--- src/rtl/seg7_scanner_if.sv ---
// Display-side bus of the 7-segment scanner: BCD load port in, pin drive out.
interface seg7_scanner_if #(
   parameter int DIGITS = 4
);
   logic [4*DIGITS-1:0] value_bcd;
   logic                load;
   logic [6:0]          seg;
   logic [DIGITS-1:0]   an;
   logic                frame_done;

   modport master (
      output value_bcd, load,
      input  seg, an, frame_done
   );

   modport slave (
      input  value_bcd, load,
      output seg, an, frame_done
   );
endinterface

--- src/rtl/seg7_scanner.sv ---
// Time-multiplexed common-anode 7-segment driver. Loads are shadowed and
// committed only at the frame boundary so a digit never tears mid-scan.
module seg7_scanner #(
   parameter int DIGITS        = 4,
   parameter int REFRESH_DIV   = 50000,
   parameter int GUARD         = 2,
   parameter int BLANK_LEADING = 1,
   parameter int ACTIVE_LOW    = 1
) (
   input logic           clk,
   input logic           rst,
   seg7_scanner_if.slave bus
);
   localparam int DW = $clog2(REFRESH_DIV);
   localparam int IW = $clog2(DIGITS);
   localparam logic [DW-1:0] DIV_LAST  = DW'(REFRESH_DIV - 1);
   localparam logic [DW-1:0] GUARD_END = DW'(GUARD);
   localparam logic [IW-1:0] IDX_LAST  = IW'(DIGITS - 1);
   localparam logic          POL       = (ACTIVE_LOW != 0);

   logic [DW-1:0]         div_cnt;
   logic [IW-1:0]         idx;
   logic [4*DIGITS-1:0]   pending;
   logic [4*DIGITS-1:0]   active;
   logic                  pend;
   logic                  boundary;
   logic [3:0]            nib;
   logic [DIGITS-1:0]     lz;
   logic [6:0]            seg_int;
   logic [DIGITS-1:0]     an_int;

   function automatic logic [6:0] decode(input logic [3:0] d);
      logic [6:0] s;
      case (d)
         4'h0:    s = 7'h3F;
         4'h1:    s = 7'h06;
         4'h2:    s = 7'h5B;
         4'h3:    s = 7'h4F;
         4'h4:    s = 7'h66;
         4'h5:    s = 7'h6D;
         4'h6:    s = 7'h7D;
         4'h7:    s = 7'h07;
         4'h8:    s = 7'h7F;
         4'h9:    s = 7'h6F;
         4'hA:    s = 7'h40;
         default: s = 7'h00;
      endcase
      return s;
   endfunction

   always_comb begin
      logic zrun;
      boundary = (div_cnt == DIV_LAST) && (idx == IDX_LAST);
      nib      = '0;
      for (int unsigned k = 0; k < DIGITS; k++) begin
         if (idx == IW'(k)) nib = active[4*k +: 4];
      end
      // lz[k]: nibbles k..DIGITS-1 are all zero ('-' counts as nonzero)
      zrun = 1'b1;
      lz   = '0;
      for (int unsigned k = DIGITS; k > 0; k--) begin
         zrun    = zrun & (active[4*(k-1) +: 4] == 4'h0);
         lz[k-1] = zrun;
      end
      seg_int = '0;
      an_int  = '0;
      if (div_cnt >= GUARD_END) begin
         an_int[idx] = 1'b1;
         if (!((BLANK_LEADING != 0) && (idx != '0) && lz[idx])) seg_int = decode(nib);
      end
   end

   always_ff @(posedge clk or posedge rst) begin
      if (rst) begin
         div_cnt        <= '0;
         idx            <= '0;
         pending        <= '0;
         pend           <= 1'b0;
         active         <= '0;
         bus.frame_done <= 1'b0;
         bus.an         <= {DIGITS{POL}};
         bus.seg        <= {7{POL}};
      end else begin
         div_cnt <= (div_cnt == DIV_LAST) ? '0 : div_cnt + 1'b1;
         if (div_cnt == DIV_LAST) idx <= (idx == IDX_LAST) ? '0 : idx + 1'b1;
         // A load landing on the boundary bypasses the shadow register
         if (boundary) begin
            if (bus.load)  active <= bus.value_bcd;
            else if (pend) active <= pending;
            pend <= 1'b0;
         end else if (bus.load) begin
            pending <= bus.value_bcd;
            pend    <= 1'b1;
         end
         bus.frame_done <= boundary;
         bus.an         <= an_int ^ {DIGITS{POL}};
         bus.seg        <= seg_int ^ {7{POL}};
      end
   end
endmodule

--- src/flat_wrapper.sv ---
// flat-port wrapper written by rule: the top's interface ports become plain ports
module seg7_scanner_flat 
#(
   parameter int DIGITS        = 4,
   parameter int REFRESH_DIV   = 50000,
   parameter int GUARD         = 2,
   parameter int BLANK_LEADING = 1,
   parameter int ACTIVE_LOW    = 1
)
  (clk, rst, bus_value_bcd, bus_load, bus_seg, bus_an, bus_frame_done);
  seg7_scanner_if #(.DIGITS(DIGITS)) bus_i ();
  input logic clk;
  input logic rst;
  input wire logic [$bits(bus_i.value_bcd)-1:0] bus_value_bcd;
  input wire logic [$bits(bus_i.load)-1:0] bus_load;
  output wire logic [$bits(bus_i.seg)-1:0] bus_seg;
  output wire logic [$bits(bus_i.an)-1:0] bus_an;
  output wire logic [$bits(bus_i.frame_done)-1:0] bus_frame_done;
  assign bus_i.value_bcd = bus_value_bcd;
  assign bus_i.load = bus_load;
  assign bus_seg = bus_i.seg;
  assign bus_an = bus_i.an;
  assign bus_frame_done = bus_i.frame_done;
  seg7_scanner #(.DIGITS(DIGITS), .REFRESH_DIV(REFRESH_DIV), .GUARD(GUARD), .BLANK_LEADING(BLANK_LEADING), .ACTIVE_LOW(ACTIVE_LOW)) u_core (.clk(clk), .rst(rst), .bus(bus_i));
endmodule
--- config.mk ---
export PLATFORM = ihp-sg13g2
export DESIGN_NAME = seg7_scanner_flat
export DESIGN_NICKNAME = d
export VERILOG_FILES = /design/src/rtl/seg7_scanner_if.sv /design/src/rtl/seg7_scanner.sv /design/src/flat_wrapper.sv
export SDC_FILE = /design/constraint.sdc
export NUM_CORES = 1
export LEC_CHECK = 0
export ABC_AREA = 1
export BUFFER_PORTS_ARGS = -buffer_cell sg13g2_buf_4
export CORE_UTILIZATION = 50
export CTS_CLUSTER_DIAMETER = 50
export DETAILED_ROUTE_END_ITERATION = 8
export PLACE_DENSITY = 0.72
export SYNTH_ARGS = -nofsm -noshare
export SYNTH_HDL_FRONTEND = slang
export SYNTH_SLANG_ARGS = --single-unit
--- constraint.sdc ---
create_clock -name clk -period 4.7 [get_ports clk]
set_input_delay 0.705 -clock clk [delete_from_list [all_inputs] [get_ports clk]]
set_output_delay 0.705 -clock clk [all_outputs]
set_load 0.05 [all_outputs]
# Word level (Yosys, flattened, before mapping)
# Memory sizes are Yosys's and may differ from the RTL's.
# Index checks and enable logic that the tools add are counted.
[op_classes] n_addsub=2 n_lt_le_gt_ge=3 bitwise_logic=6 n_reduce_logical=13 eq_ne=4 n_mux=17
[op_table] op="$mux W16" n=3
[op_table] op="$mux W4" n=5
[op_table] op="$add A16 B1 Y16 const B" n=1
[op_table] op="$eq A16 B16 Y1 const B" n=1
[op_table] op="$ge A16 B2 Y1 const B" n=1
[op_table] op="$logic_not A4 Y1" n=4
[op_table] op="$mux W7" n=2
[op_table] op="$not A7 Y7" n=1
[op_table] op="$reduce_bool A2 Y1" n=3
[op_table] op="$eq A2 B2 Y1 const B" n=2
[op_table] op="$mux W1" n=4
[op_table] op="$not A4 Y4" n=1
[op_table] op="$reduce_and A2 Y1" n=2
[op_table] op="$and A1 B1 Y1" n=3
[op_table] op="$logic_and A1 B1 Y1" n=3
[op_table] op="$lt A2 B3 Y1 const B" n=1
[op_table] op="$add A2 B1 Y2 const B" n=1
[op_table] op="$bmux W1 S2" n=1
[op_table] op="$demux W1 S2" n=1
[op_table] op="$eq A2 B1 Y1 const B" n=1
[op_table] op="$ge A2 B1 Y1 const B" n=1
[op_table] op="$logic_not A2 Y1" n=1
[op_table] op="$mux W2" n=1
[op_table] op="$not A1 Y1" n=1
[totals] mem_count=1 out_inout_bits=12 wordCells=54 mem_bits_ro=112 register_bits=63 in_bits=19
[mem_list] name="(name not given)" words=16 width=7 read_ports=1 rd_ports_with_merged_regs=0 wr=0 line_no="seg7_scanner.sv:34" rtl="case (d)"

# Longest topological paths before layout
# Gate-level depths: netlist of the first run.
[depth] ltp_word=10 depth_mapped=10 depth_no_buf=10

# Worst setup path after synthesis of the first run
# OpenSTA, ideal clock, no wires.
[synth_timing] kind="reg-to-reg" startpoint="register u_core.div_cnt[0]" endpoint="register u_core.div_cnt[15]" stages_incl_launch_ff=10 t_arrival_ns=1.275 setup_ns=0.119 n_path_buf=0 path_slack_ns=3.306 synth_period_minus_slack_ns=1.394 t_required_ns=4.581 cell_sequence="dfrbpq_1 nand2_2 nor3_2 nand4_1 nor3_2 nand3_1 nor3_2 nand2_2 nand2b_2 nor2b_2"
[synth_between] elab_chain_len=2 word_cells_on_any_way=3 cone_classes="add/sub: 1; eq/ne: 1; mux: 1"
[synth_rtl] item="from (decl)" line_no="seg7_scanner.sv:21" rtl="logic [DW-1:0] div_cnt;"
[synth_rtl] item="from (signal assigned)" line_no="seg7_scanner.sv:84" rtl="div_cnt <= (div_cnt == DIV_LAST) ? '0 : div_cnt + 1'b1;"
[synth_rtl] item="$add A16 B1 Y16 / $eq A16 B16 Y1 (equally long branches)" line_no="seg7_scanner.sv:84"
[synth_rtl] item="$mux W16 (*)" line_no="seg7_scanner.sv:84"
# Every way passes the cells marked *; elsewhere a longest branch is shown, timed or not.
# A chain may end at the register's enable or synchronous reset.

# Worst setup path in the final report of the first run
[layout_timing] startpoint="register u_core.div_cnt[6]" endpoint="register u_core.pending[2]"
[layout_between] elab_chain_len=4
[layout_rtl] item="$eq A16 B16 Y1" line_no="seg7_scanner.sv:53" rtl="boundary = (div_cnt == DIV_LAST) && (idx == IDX_LAST);"
[layout_rtl] item="$logic_and A1 B1 Y1" line_no="seg7_scanner.sv:53"
[layout_rtl] item="$not A1 Y1 (no line)"
[layout_rtl] item="$reduce_and A2 Y1 (no line)"
[layout_rtl] item="to (signal assigned)" line_no="seg7_scanner.sv:92" rtl="pending <= bus.value_bcd;"
[layout_rtl] item="to (decl)" line_no="seg7_scanner.sv:23" rtl="logic [4*DIGITS-1:0] pending;"
# No other way between the ends.

==> results_dict.tcl, run 1 <==
set metrics [dict create \
    ir_worst_vdd_mv 3.51 \
    drive_above_1_share_pct 15.8 \
    relSlewSlack_pct 85.3 \
    tns_ps 0 \
    skew_ps 5.14 \
    hpwlAfterDp_mm 5.86 \
    fillers 532 \
    p_per_area_mw_per_mm2 200 \
    slew_violations 0 \
    metal2Wirelength_mm 3.94 \
    port_buffers 30 \
    dieArea_mm2 0.0188 \
    dr_wl_metal3_mm 3.54 \
    postCtsSetupBuffers 0 \
    cp-start-kind "flop" \
    tap_cells 0 \
    worst_setup_path_end_kind "flop" \
    clock.fmax_mhz 547 \
    cts_tree "built" \
    grt_setup_unrepaired "false" \
    final_cell_mix "dfrbpq_1, inv_1, nor2_1" \
    p_leak_uw 0.277 \
    fp-row-count 26 \
    cts_buffer_depth 2 \
    crit_path_max_fanout 8 \
    highest_layer "Metal4" \
    area_delta_synth_final_pct 17.7 \
    vias 2113 \
    ctsResizeCount 0 \
    synth_area_mm2 0.00521 \
    grt_pass1_vias 2278 \
    drt_wl_total_mm 7.63 \
    drv_fanout 1 \
    n_antenna_cell 0 \
    wl_metal4_um 153 \
    min_period_ps 1830 \
    die_w_um 137 \
    antenna_left 0 \
    nets 375 \
    synth-seq-area-share_pct 59.2 \
    crit_type "reg2reg" \
    antenna_found_initial 0 \
    ys_ff_latch 63 \
    hold_path_class "reg2reg" \
    outcome "finished, violations left" \
    final_common_cell "dfrbpq_1" \
    clock_sinks 63 \
    grt_pass1_wl_mm 13.0 \
    place.gp.congestion 0.474 \
    clk_latency_ps 330 \
    viasPerCell 5.95 \
    ctsHoldBuffers 0 \
    pin_count 31 \
    start_util_pct 52.1 \
    synth_cell_types 28 \
    grtUsageTotal_pct 6.11 \
    required_ps 4910 \
    setup_viol 0 \
    worstPathArrival_ps 2040 \
    pre_cts_ws_ps 2870 \
    violations "fanout limit" \
    fin_crit_sh_pct 38.9 \
    fp.dieH_um 137 \
    synth_area_per_cell_um2 17.7 \
    cts-htree-levels 4 \
    overflow 0 \
    wl_per_cell_um 21.5 \
    drtIter0Drc 126 \
    grt_max_degree 17 \
    finalHoldViolCount 0 \
    cts_buffers 17 \
    yosysWarnings 1 \
    drv_cap 0 \
    fin_ws_ps 2870 \
    total_power_uw 1230 \
    cts_root_buf "buf_4" \
    synth_fp_nets 313 \
    netlist_instances 294 \
    drc_errors 0 \
    drt-pass1-iter-count 4 \
    coreArea_mm2 0.0100 \
    worst_pin_slew_ps 367 \
    cts.reportedPaths.clkPinSlew_ps 30 \
]
power by group:
group,switching (uW),total (uW),internal [uW]
clock,141,398,256
sequential,9.07,753,744
combinational,41.8,79.0,37.1
total,192,1230,1040
metrics by stage:
step | util, % | instances | hold WS [ps] | area (um^2)
floorplan | - | 294 | 258 | 5210
global placement | 57.4 | 337 | 268 | 5740
detailed placement | 57.4 | 337 | 275 | 5740
CTS | 61.4 | 355 | 286 | 6140
global route | 61.4 | 355 | 305 | 6140
finish | 61.4 | 355 | 283 | 6140
flip-flops by register name (all words and copies together), names as in the netlist:
signal                 count
u_core.active             16
u_core.div_cnt            16
u_core.pending            16
u_core.bus.seg             7
u_core.bus.an              4
u_core.idx                 2
u_core.bus.frame_done      1
u_core.pend                1
worst paths after layout:
kind,from,endpoint,slack (ps),cells after the start
max,u_core.div_cnt[6],u_core.pending[2],2870,10
min,u_core.div_cnt[2],u_core.div_cnt[2],280,1
max reg2reg,u_core.div_cnt[6],u_core.pending[2],2870,10
min reg2reg,u_core.div_cnt[2],u_core.div_cnt[2],280,1
max in group asynchronous,rst,u_core.bus.frame_done,3240,5
min in group asynchronous,rst,u_core.pend,690,2
cell type report:
cell class | instances | area, um^2 | share of cell area [%]
flip-flops and latches | 63 | 3090 | 50.3
multi-input cells | 187 | 1870 | 30.5
repair buffers | 50 | 581 | 9.46
clock buffers | 17 | 392 | 6.38
inverters | 37 | 201 | 3.28
clock inverters | 1 | 5.44 | 0.0887
cell usage after synthesis (all sizes together):
| master | n | share of area [%] |
|---|---|---|
| nor2b | 8 | 1.5 |
| dfrbpq | 63 | 59 |
| a22oi | 3 | 0.62 |
| nand3b | 1 | 0.24 |
| a21oi | 27 | 4.8 |
| nand3 | 6 | 1.0 |
| buf | 7 | 1.0 |
| a221oi | 1 | 0.28 |
| nand2b | 17 | 3.1 |
| nand2 | 19 | 2.9 |
| o21ai | 22 | 3.8 |
| nor4 | 6 | 1.3 |
| xnor2 | 7 | 1.9 |
| nor2 | 35 | 4.9 |
| and3 | 1 | 0.24 |
| and2 | 1 | 0.17 |
| nand4 | 1 | 0.21 |
| nor3 | 13 | 2.7 |
| xor2 | 2 | 0.56 |
| a21o | 1 | 0.24 |
| mux2 | 16 | 5.6 |
| inv | 37 | 3.9 |
layer usage:
| layer | track usage, % | vias to the layer above |
|---|---|---|
| Metal4 | 0.147 | 0 |
| Metal1 | - | 1150 |
| Metal3 | 10.2 | 30 |
| Metal5 | 0 | - |
| Metal2 | 14.7 | 933 |
cell families after synthesis:
family	synth area share, %
compound gates	9.78
mux	5.57
simple gates	18.1
flops	59.2
buf+inv	4.87
xor+xnor	2.51
worst max-delay path, stage by stage (launching register included):
cell and delay [ps]:
dfrbpq_1 200, nor2b_1 110, nand3_1 70, nor4_1 120, nand3_1 260, nor2_1 150
inv_1 90, nand2_2 60, buf_1 180, buf_1 250, mux2_1 210
Note: power is estimated with default switching activity, not from simulation.
==> run 2, diff against run 1 <==
==> constraint.sdc (replaced) <==
create_clock -name clk -period 1.8 [get_ports clk]
set_input_delay 0.27 -clock clk [delete_from_list [all_inputs] [get_ports clk]]
set_output_delay 0.27 -clock clk [all_outputs]
set_load 0.05 [all_outputs]
==> results_dict.tcl, run 2 (synthesis gave the netlist of run 1 again) <==
set metrics [dict create \
    outcome "finished, violations left" \
    violations "fanout limit" \
    seq_power_share_pct 61.4 \
    worst_path_max_delay_cell "nand4_1" \
    cp_cell_sequence "nand2_2 -> nor3_2 -> nand4_1 -> nor3_2 -> nand3_1 -> nor3_2 -> nand2_2 -> nand2b_2 -> nor2b_2" \
    worst_pin_slew_ps 355 \
    intPower_uw 2710 \
    swShare_pct 15.3 \
    largest_registers "u_core.active: 16 flops, u_core.div_cnt: 16 flops, u_core.pending: 16 flops" \
    crit_path_start "u_core.div_cnt[0]" \
    antenna_left 0 \
    worst_setup_path_end_kind "flop" \
    cts.reportedPaths.clkPinSlew_ps 30 \
    ctsHoldBuffers 0 \
    worstPathArrival_ps 1850 \
    setup_viol 0 \
    drv_cap 0 \
    finalHoldViolCount 0 \
    wl_per_cell_um 20.9 \
    worst_path_most_repeated_cell "nor3_2" \
    grt_setup_unrepaired "false" \
    area_delta_synth_final_pct 18.6 \
    crit_path_max_fanout 5 \
    skew_ps 2.96 \
    overflow 0 \
    place.gp.congestion 0.473 \
    final_common_cell "dfrbpq_1" \
    drive_above_1_share_pct 16.4 \
    rr_startpoint "u_core.div_cnt[0]" \
    fp.dieH_um 137 \
    tns_ps 0 \
    viasPerCell 5.76 \
    clock_sinks 63 \
    p_per_area_mw_per_mm2 518 \
    cp-start-kind "flop" \
    nets 380 \
    grt_pass1_wl_mm 12.2 \
    postCtsSetupBuffers 0 \
    cts_buffers 17 \
    fin_crit_sh_pct 91.0 \
    dieArea_mm2 0.0188 \
    crit_path_max_incr_delay_ps 280 \
    cts_tree "built" \
    drt-pass1-iter-count 4 \
    drv_fanout 1 \
    grtUsageTotal_pct 5.89 \
    start_util_pct 52.1 \
    cts_root_buf "buf_4" \
    hpwlAfterDp_mm 5.79 \
    p_leak_uw 0.282 \
    relSlewSlack_pct 85.8 \
    drtIter0Drc 108 \
    coreArea_mm2 0.0100 \
    cts-htree-levels 4 \
    hold_path_class "in2reg" \
    pin_count 31 \
    placed_area_mm2 0.00579 \
    clock.fmax_mhz 610 \
    tap_cells 0 \
    slew_violations 0 \
    clk_latency_ps 330 \
    design_area_mm2 0.00619 \
    worstHoldStart "bus_value_bcd[15]" \
    vias 2074 \
    n_antenna_cell 0 \
    pwr-share-comb_pct 6.5 \
    drc_errors 0 \
    drt_wl_total_mm 7.54 \
    power.share.clock_pct 32.1 \
    min_period_ps 1640 \
    port_buffers 30 \
    cts_buffer_depth 2 \
    grt_max_degree 17 \
    ctsResizeCount 0 \
    p_sw_uw 492 \
    grt_pass1_vias 2112 \
    crit_type "reg2reg" \
    final_cell_mix "dfrbpq_1, inv_1, nor2_1" \
    required_ps 2010 \
    antenna_found_initial 0 \
    fp-row-count 26 \
    die_w_um 137 \
    ir_worst_vdd_mv 12.3 \
]
run 2: power groups by stage:
stage,sequential (uW),combinational [uW],clock [uW]
2_1_floorplan,1980,136,0
4_1_cts,1970,212,1060
3_3_place_gp,1980,206,0
6_report,1970,209,1030
3_5_place_dp,1980,210,0
5_1_grt,1970,229,1120
run 2: cell type report:
class / count / area (um^2)
Clock buffer: 17 / 392
Timing Repair Buffer: 55 / 628
Multi-Input combinational cell: 187 / 1870
Clock inverter: 1 / 5.44
Sequential cell: 63 / 3090
Inverter: 37 / 201
Fill cell: 493 / 3810
run 2: path summary, 6_finish.rpt:
| kind | end | slack (ps) | depth (start not counted) |
|---|---|---|---|
| setup / recovery | u_core.div_cnt[15] | 160 | 9 |
| max in group asynchronous | u_core.bus.seg[2] | 1050 | 4 |
| setup reg to reg | u_core.div_cnt[15] | 160 | 9 |
| hold reg to reg | u_core.div_cnt[0] | 280 | 1 |
| hold / removal | u_core.pending[15] | 140 | 2 |
| min in group asynchronous | u_core.pending[14] | 320 | 2 |
run 2: critical path: cells and delay by family (launching register included):
family	cells	cell delay (ps)
simple gates	9	1320
flops	1	210
run 2: layer usage:
layer	vias up	part of all wire, %	global-route usage (%)	wire length [um]
Metal4	0	1.2	0	94
Metal1	1152	-	-	-
Metal3	22	47	9.57	3510
Metal2	900	52	14.6	3940
Metal5	-	0	0	0
run 2: through the flow:
stage	cells	total power [uW]	hold WS, ps	util [%]	setup slack, ps
floorplan	294	2110	258	-	218
global placement	342	2190	267	57.9	299
detailed placement	342	2190	272	57.9	201
CTS	360	3230	118	61.9	174
global route	360	3320	102	61.9	44.4
finish	360	3200	137	61.9	162
==> run 3, diff against run 2 <==
--- a/config.mk
+++ b/config.mk
@@ -10,7 +10,9 @@
 export CORE_UTILIZATION = 50
 export CTS_CLUSTER_DIAMETER = 50
 export DETAILED_ROUTE_END_ITERATION = 8
+export GPL_ROUTABILITY_DRIVEN = 0
 export PLACE_DENSITY = 0.72
+export REMOVE_ABC_BUFFERS = 1
 export SYNTH_ARGS = -nofsm -noshare
 export SYNTH_HDL_FRONTEND = slang
 export SYNTH_SLANG_ARGS = --single-unit
==> constraint.sdc (replaced) <==
create_clock -name clk -period 1.8 [get_ports clk]
set_input_delay 0.18 -clock clk [delete_from_list [all_inputs] [get_ports clk]]
set_output_delay 0.18 -clock clk [all_outputs]
set_load 0.05 [all_outputs]
==> results_dict.tcl, run 3 (synthesis gave the netlist of run 1 again) <==
set metrics [dict create \
    crit_family "simple AND/OR/NAND/NOR gates" \
    skew_ps 2.73 \
    area_delta_synth_final_pct 18.6 \
    cts.reportedPaths.clkPinSlew_ps 30 \
    overflow 0 \
    crit_path_max_incr_delay_ps 240 \
    hold_depth 2 \
    antenna_left 0 \
    finalHoldViolCount 0 \
    fin_ws_ps 179 \
    setup_viol 0 \
    clk_latency_ps 330 \
    cts-htree-levels 4 \
    cts_buffers 17 \
    grt_max_degree 17 \
    hold_path_class "in2reg" \
    worst_setup_path_end_kind "flop" \
    port_buffers 30 \
    relSlewSlack_pct 86.4 \
    grt_pass1_wl_mm 12.8 \
    drv_cap 0 \
    cp-start-kind "flop" \
    r2r_slack_ps 180 \
    worstPathArrival_ps 1830 \
    nets 381 \
    wl_per_cell_um 21.0 \
    viasPerCell 5.81 \
    p_per_area_mw_per_mm2 519 \
    grt_pass1_vias 2182 \
    crit_path_max_fanout 5 \
    p_leak_uw 0.274 \
    grtUsageTotal_pct 6.10 \
    pin_count 31 \
    reg2reg_to "u_core.div_cnt[15]" \
    hpwlAfterDp_mm 5.78 \
    rr_startpoint "u_core.div_cnt[0]" \
    ctsResizeCount 0 \
    drv_fanout 1 \
    violations "fanout limit" \
    tns_ps 0 \
    worstHoldStart "bus_value_bcd[7]" \
    pre_cts_ws_ps 146 \
    die_w_um 137 \
    fillers 530 \
    drc_errors 0 \
    worst_path_max_delay_cell "nand4_1" \
    final_cell_mix "dfrbpq_1, inv_1, nor2_1" \
    final_common_cell "dfrbpq_1" \
    tap_cells 0 \
    start_util_pct 52.1 \
    worst_path_most_repeated_cell "nor3_2" \
    cts_root_buf "buf_4" \
    outcome "finished, violations left" \
    cts_buffer_depth 2 \
    drt-pass1-iter-count 4 \
    dieArea_mm2 0.0188 \
    crit_type "reg2reg" \
    fin_crit_sh_pct 90.0 \
    fp-row-count 26 \
    reg2regPathDepth 9 \
    cp_num_buf_inv 0 \
    placed_area_mm2 0.00578 \
    antenna_found_initial 0 \
    grt_setup_unrepaired "false" \
    cp_cell_sequence "nand2_2 -> nor3_2 -> nand4_1 -> nor3_2 -> nand3_1 -> nor3_2 -> nand2_2 -> nand2b_2 -> nor2b_2" \
    largest_registers "u_core.active: 16 flops, u_core.div_cnt: 16 flops, u_core.pending: 16 flops" \
    ir_worst_vdd_mv 7.05 \
    required_ps 2010 \
    clock_sinks 63 \
    clock.fmax_mhz 617 \
    slew_violations 0 \
    cts_tree "built" \
    design_area_mm2 0.00619 \
    drive_above_1_share_pct 16.1 \
    coreArea_mm2 0.0100 \
    min_period_ps 1620 \
    vias 2096 \
    fp.dieH_um 137 \
    n_antenna_cell 0 \
    drt_wl_total_mm 7.59 \
    whs_endpoint "u_core.pending[7]" \
    worst_pin_slew_ps 342 \
    drtIter0Drc 132 \
]
==> run 3: worst max path at each step <==
stage	start	depth (start not counted)	endpoint
CTS	u_core.div_cnt[0]	9	u_core.div_cnt[15]
global route	u_core.div_cnt[0]	9	u_core.div_cnt[15]
detailed placement	u_core.div_cnt[0]	9	u_core.div_cnt[15]
floorplan	rst	1	u_core.active[0]
finish	u_core.div_cnt[0]	9	u_core.div_cnt[15]
global placement	u_core.div_cnt[0]	9	u_core.div_cnt[15]
==> run 3: report_power, final <==
group | internal, uW | total (uW) | switching [uW]
sequential | 1940 | 1970 | 22.7
combinational | 98.2 | 207 | 109
clock | 669 | 1040 | 367
==> run 3: repair_timing <==
item,4_1_cts,5_1_grt
setup buffers,0,2
setup endpoints to repair,0,1
hold buffers,0,0
==> run 3: routing by layer <==
layer / wire length (um) / GRT usage, % / vias up
Metal1: - / - / 1155
Metal2: 4040 / 15.0 / 915
Metal3: 3440 / 10.0 / 26
Metal4: 108 / 0 / 0
Metal5: 0 / 0 / -
==> run 3: metrics by stage <==
step / hold slack [ps] / power, uW / instances / utilization [%]
2_1_floorplan: 258 / 2110 / 287 / -
3_3_place_gp: 268 / 2190 / 341 / 57.7
3_5_place_dp: 283 / 2190 / 341 / 57.7
4_1_cts: 30.3 / 3240 / 359 / 61.7
5_1_grt: 13.2 / 3320 / 361 / 61.9
6_report: 47.7 / 3210 / 361 / 61.9
==> run 3: area by class of cell <==
class,instances,area (um^2),share of cell area [%]
clock buffer,17,392,6.33
sequential,63,3090,49.9
clock inverter,1,5.44,0.0880
multi-input combinational,187,1870,30.3
inverter,37,201,3.26
timing repair buffer,56,628,10.1
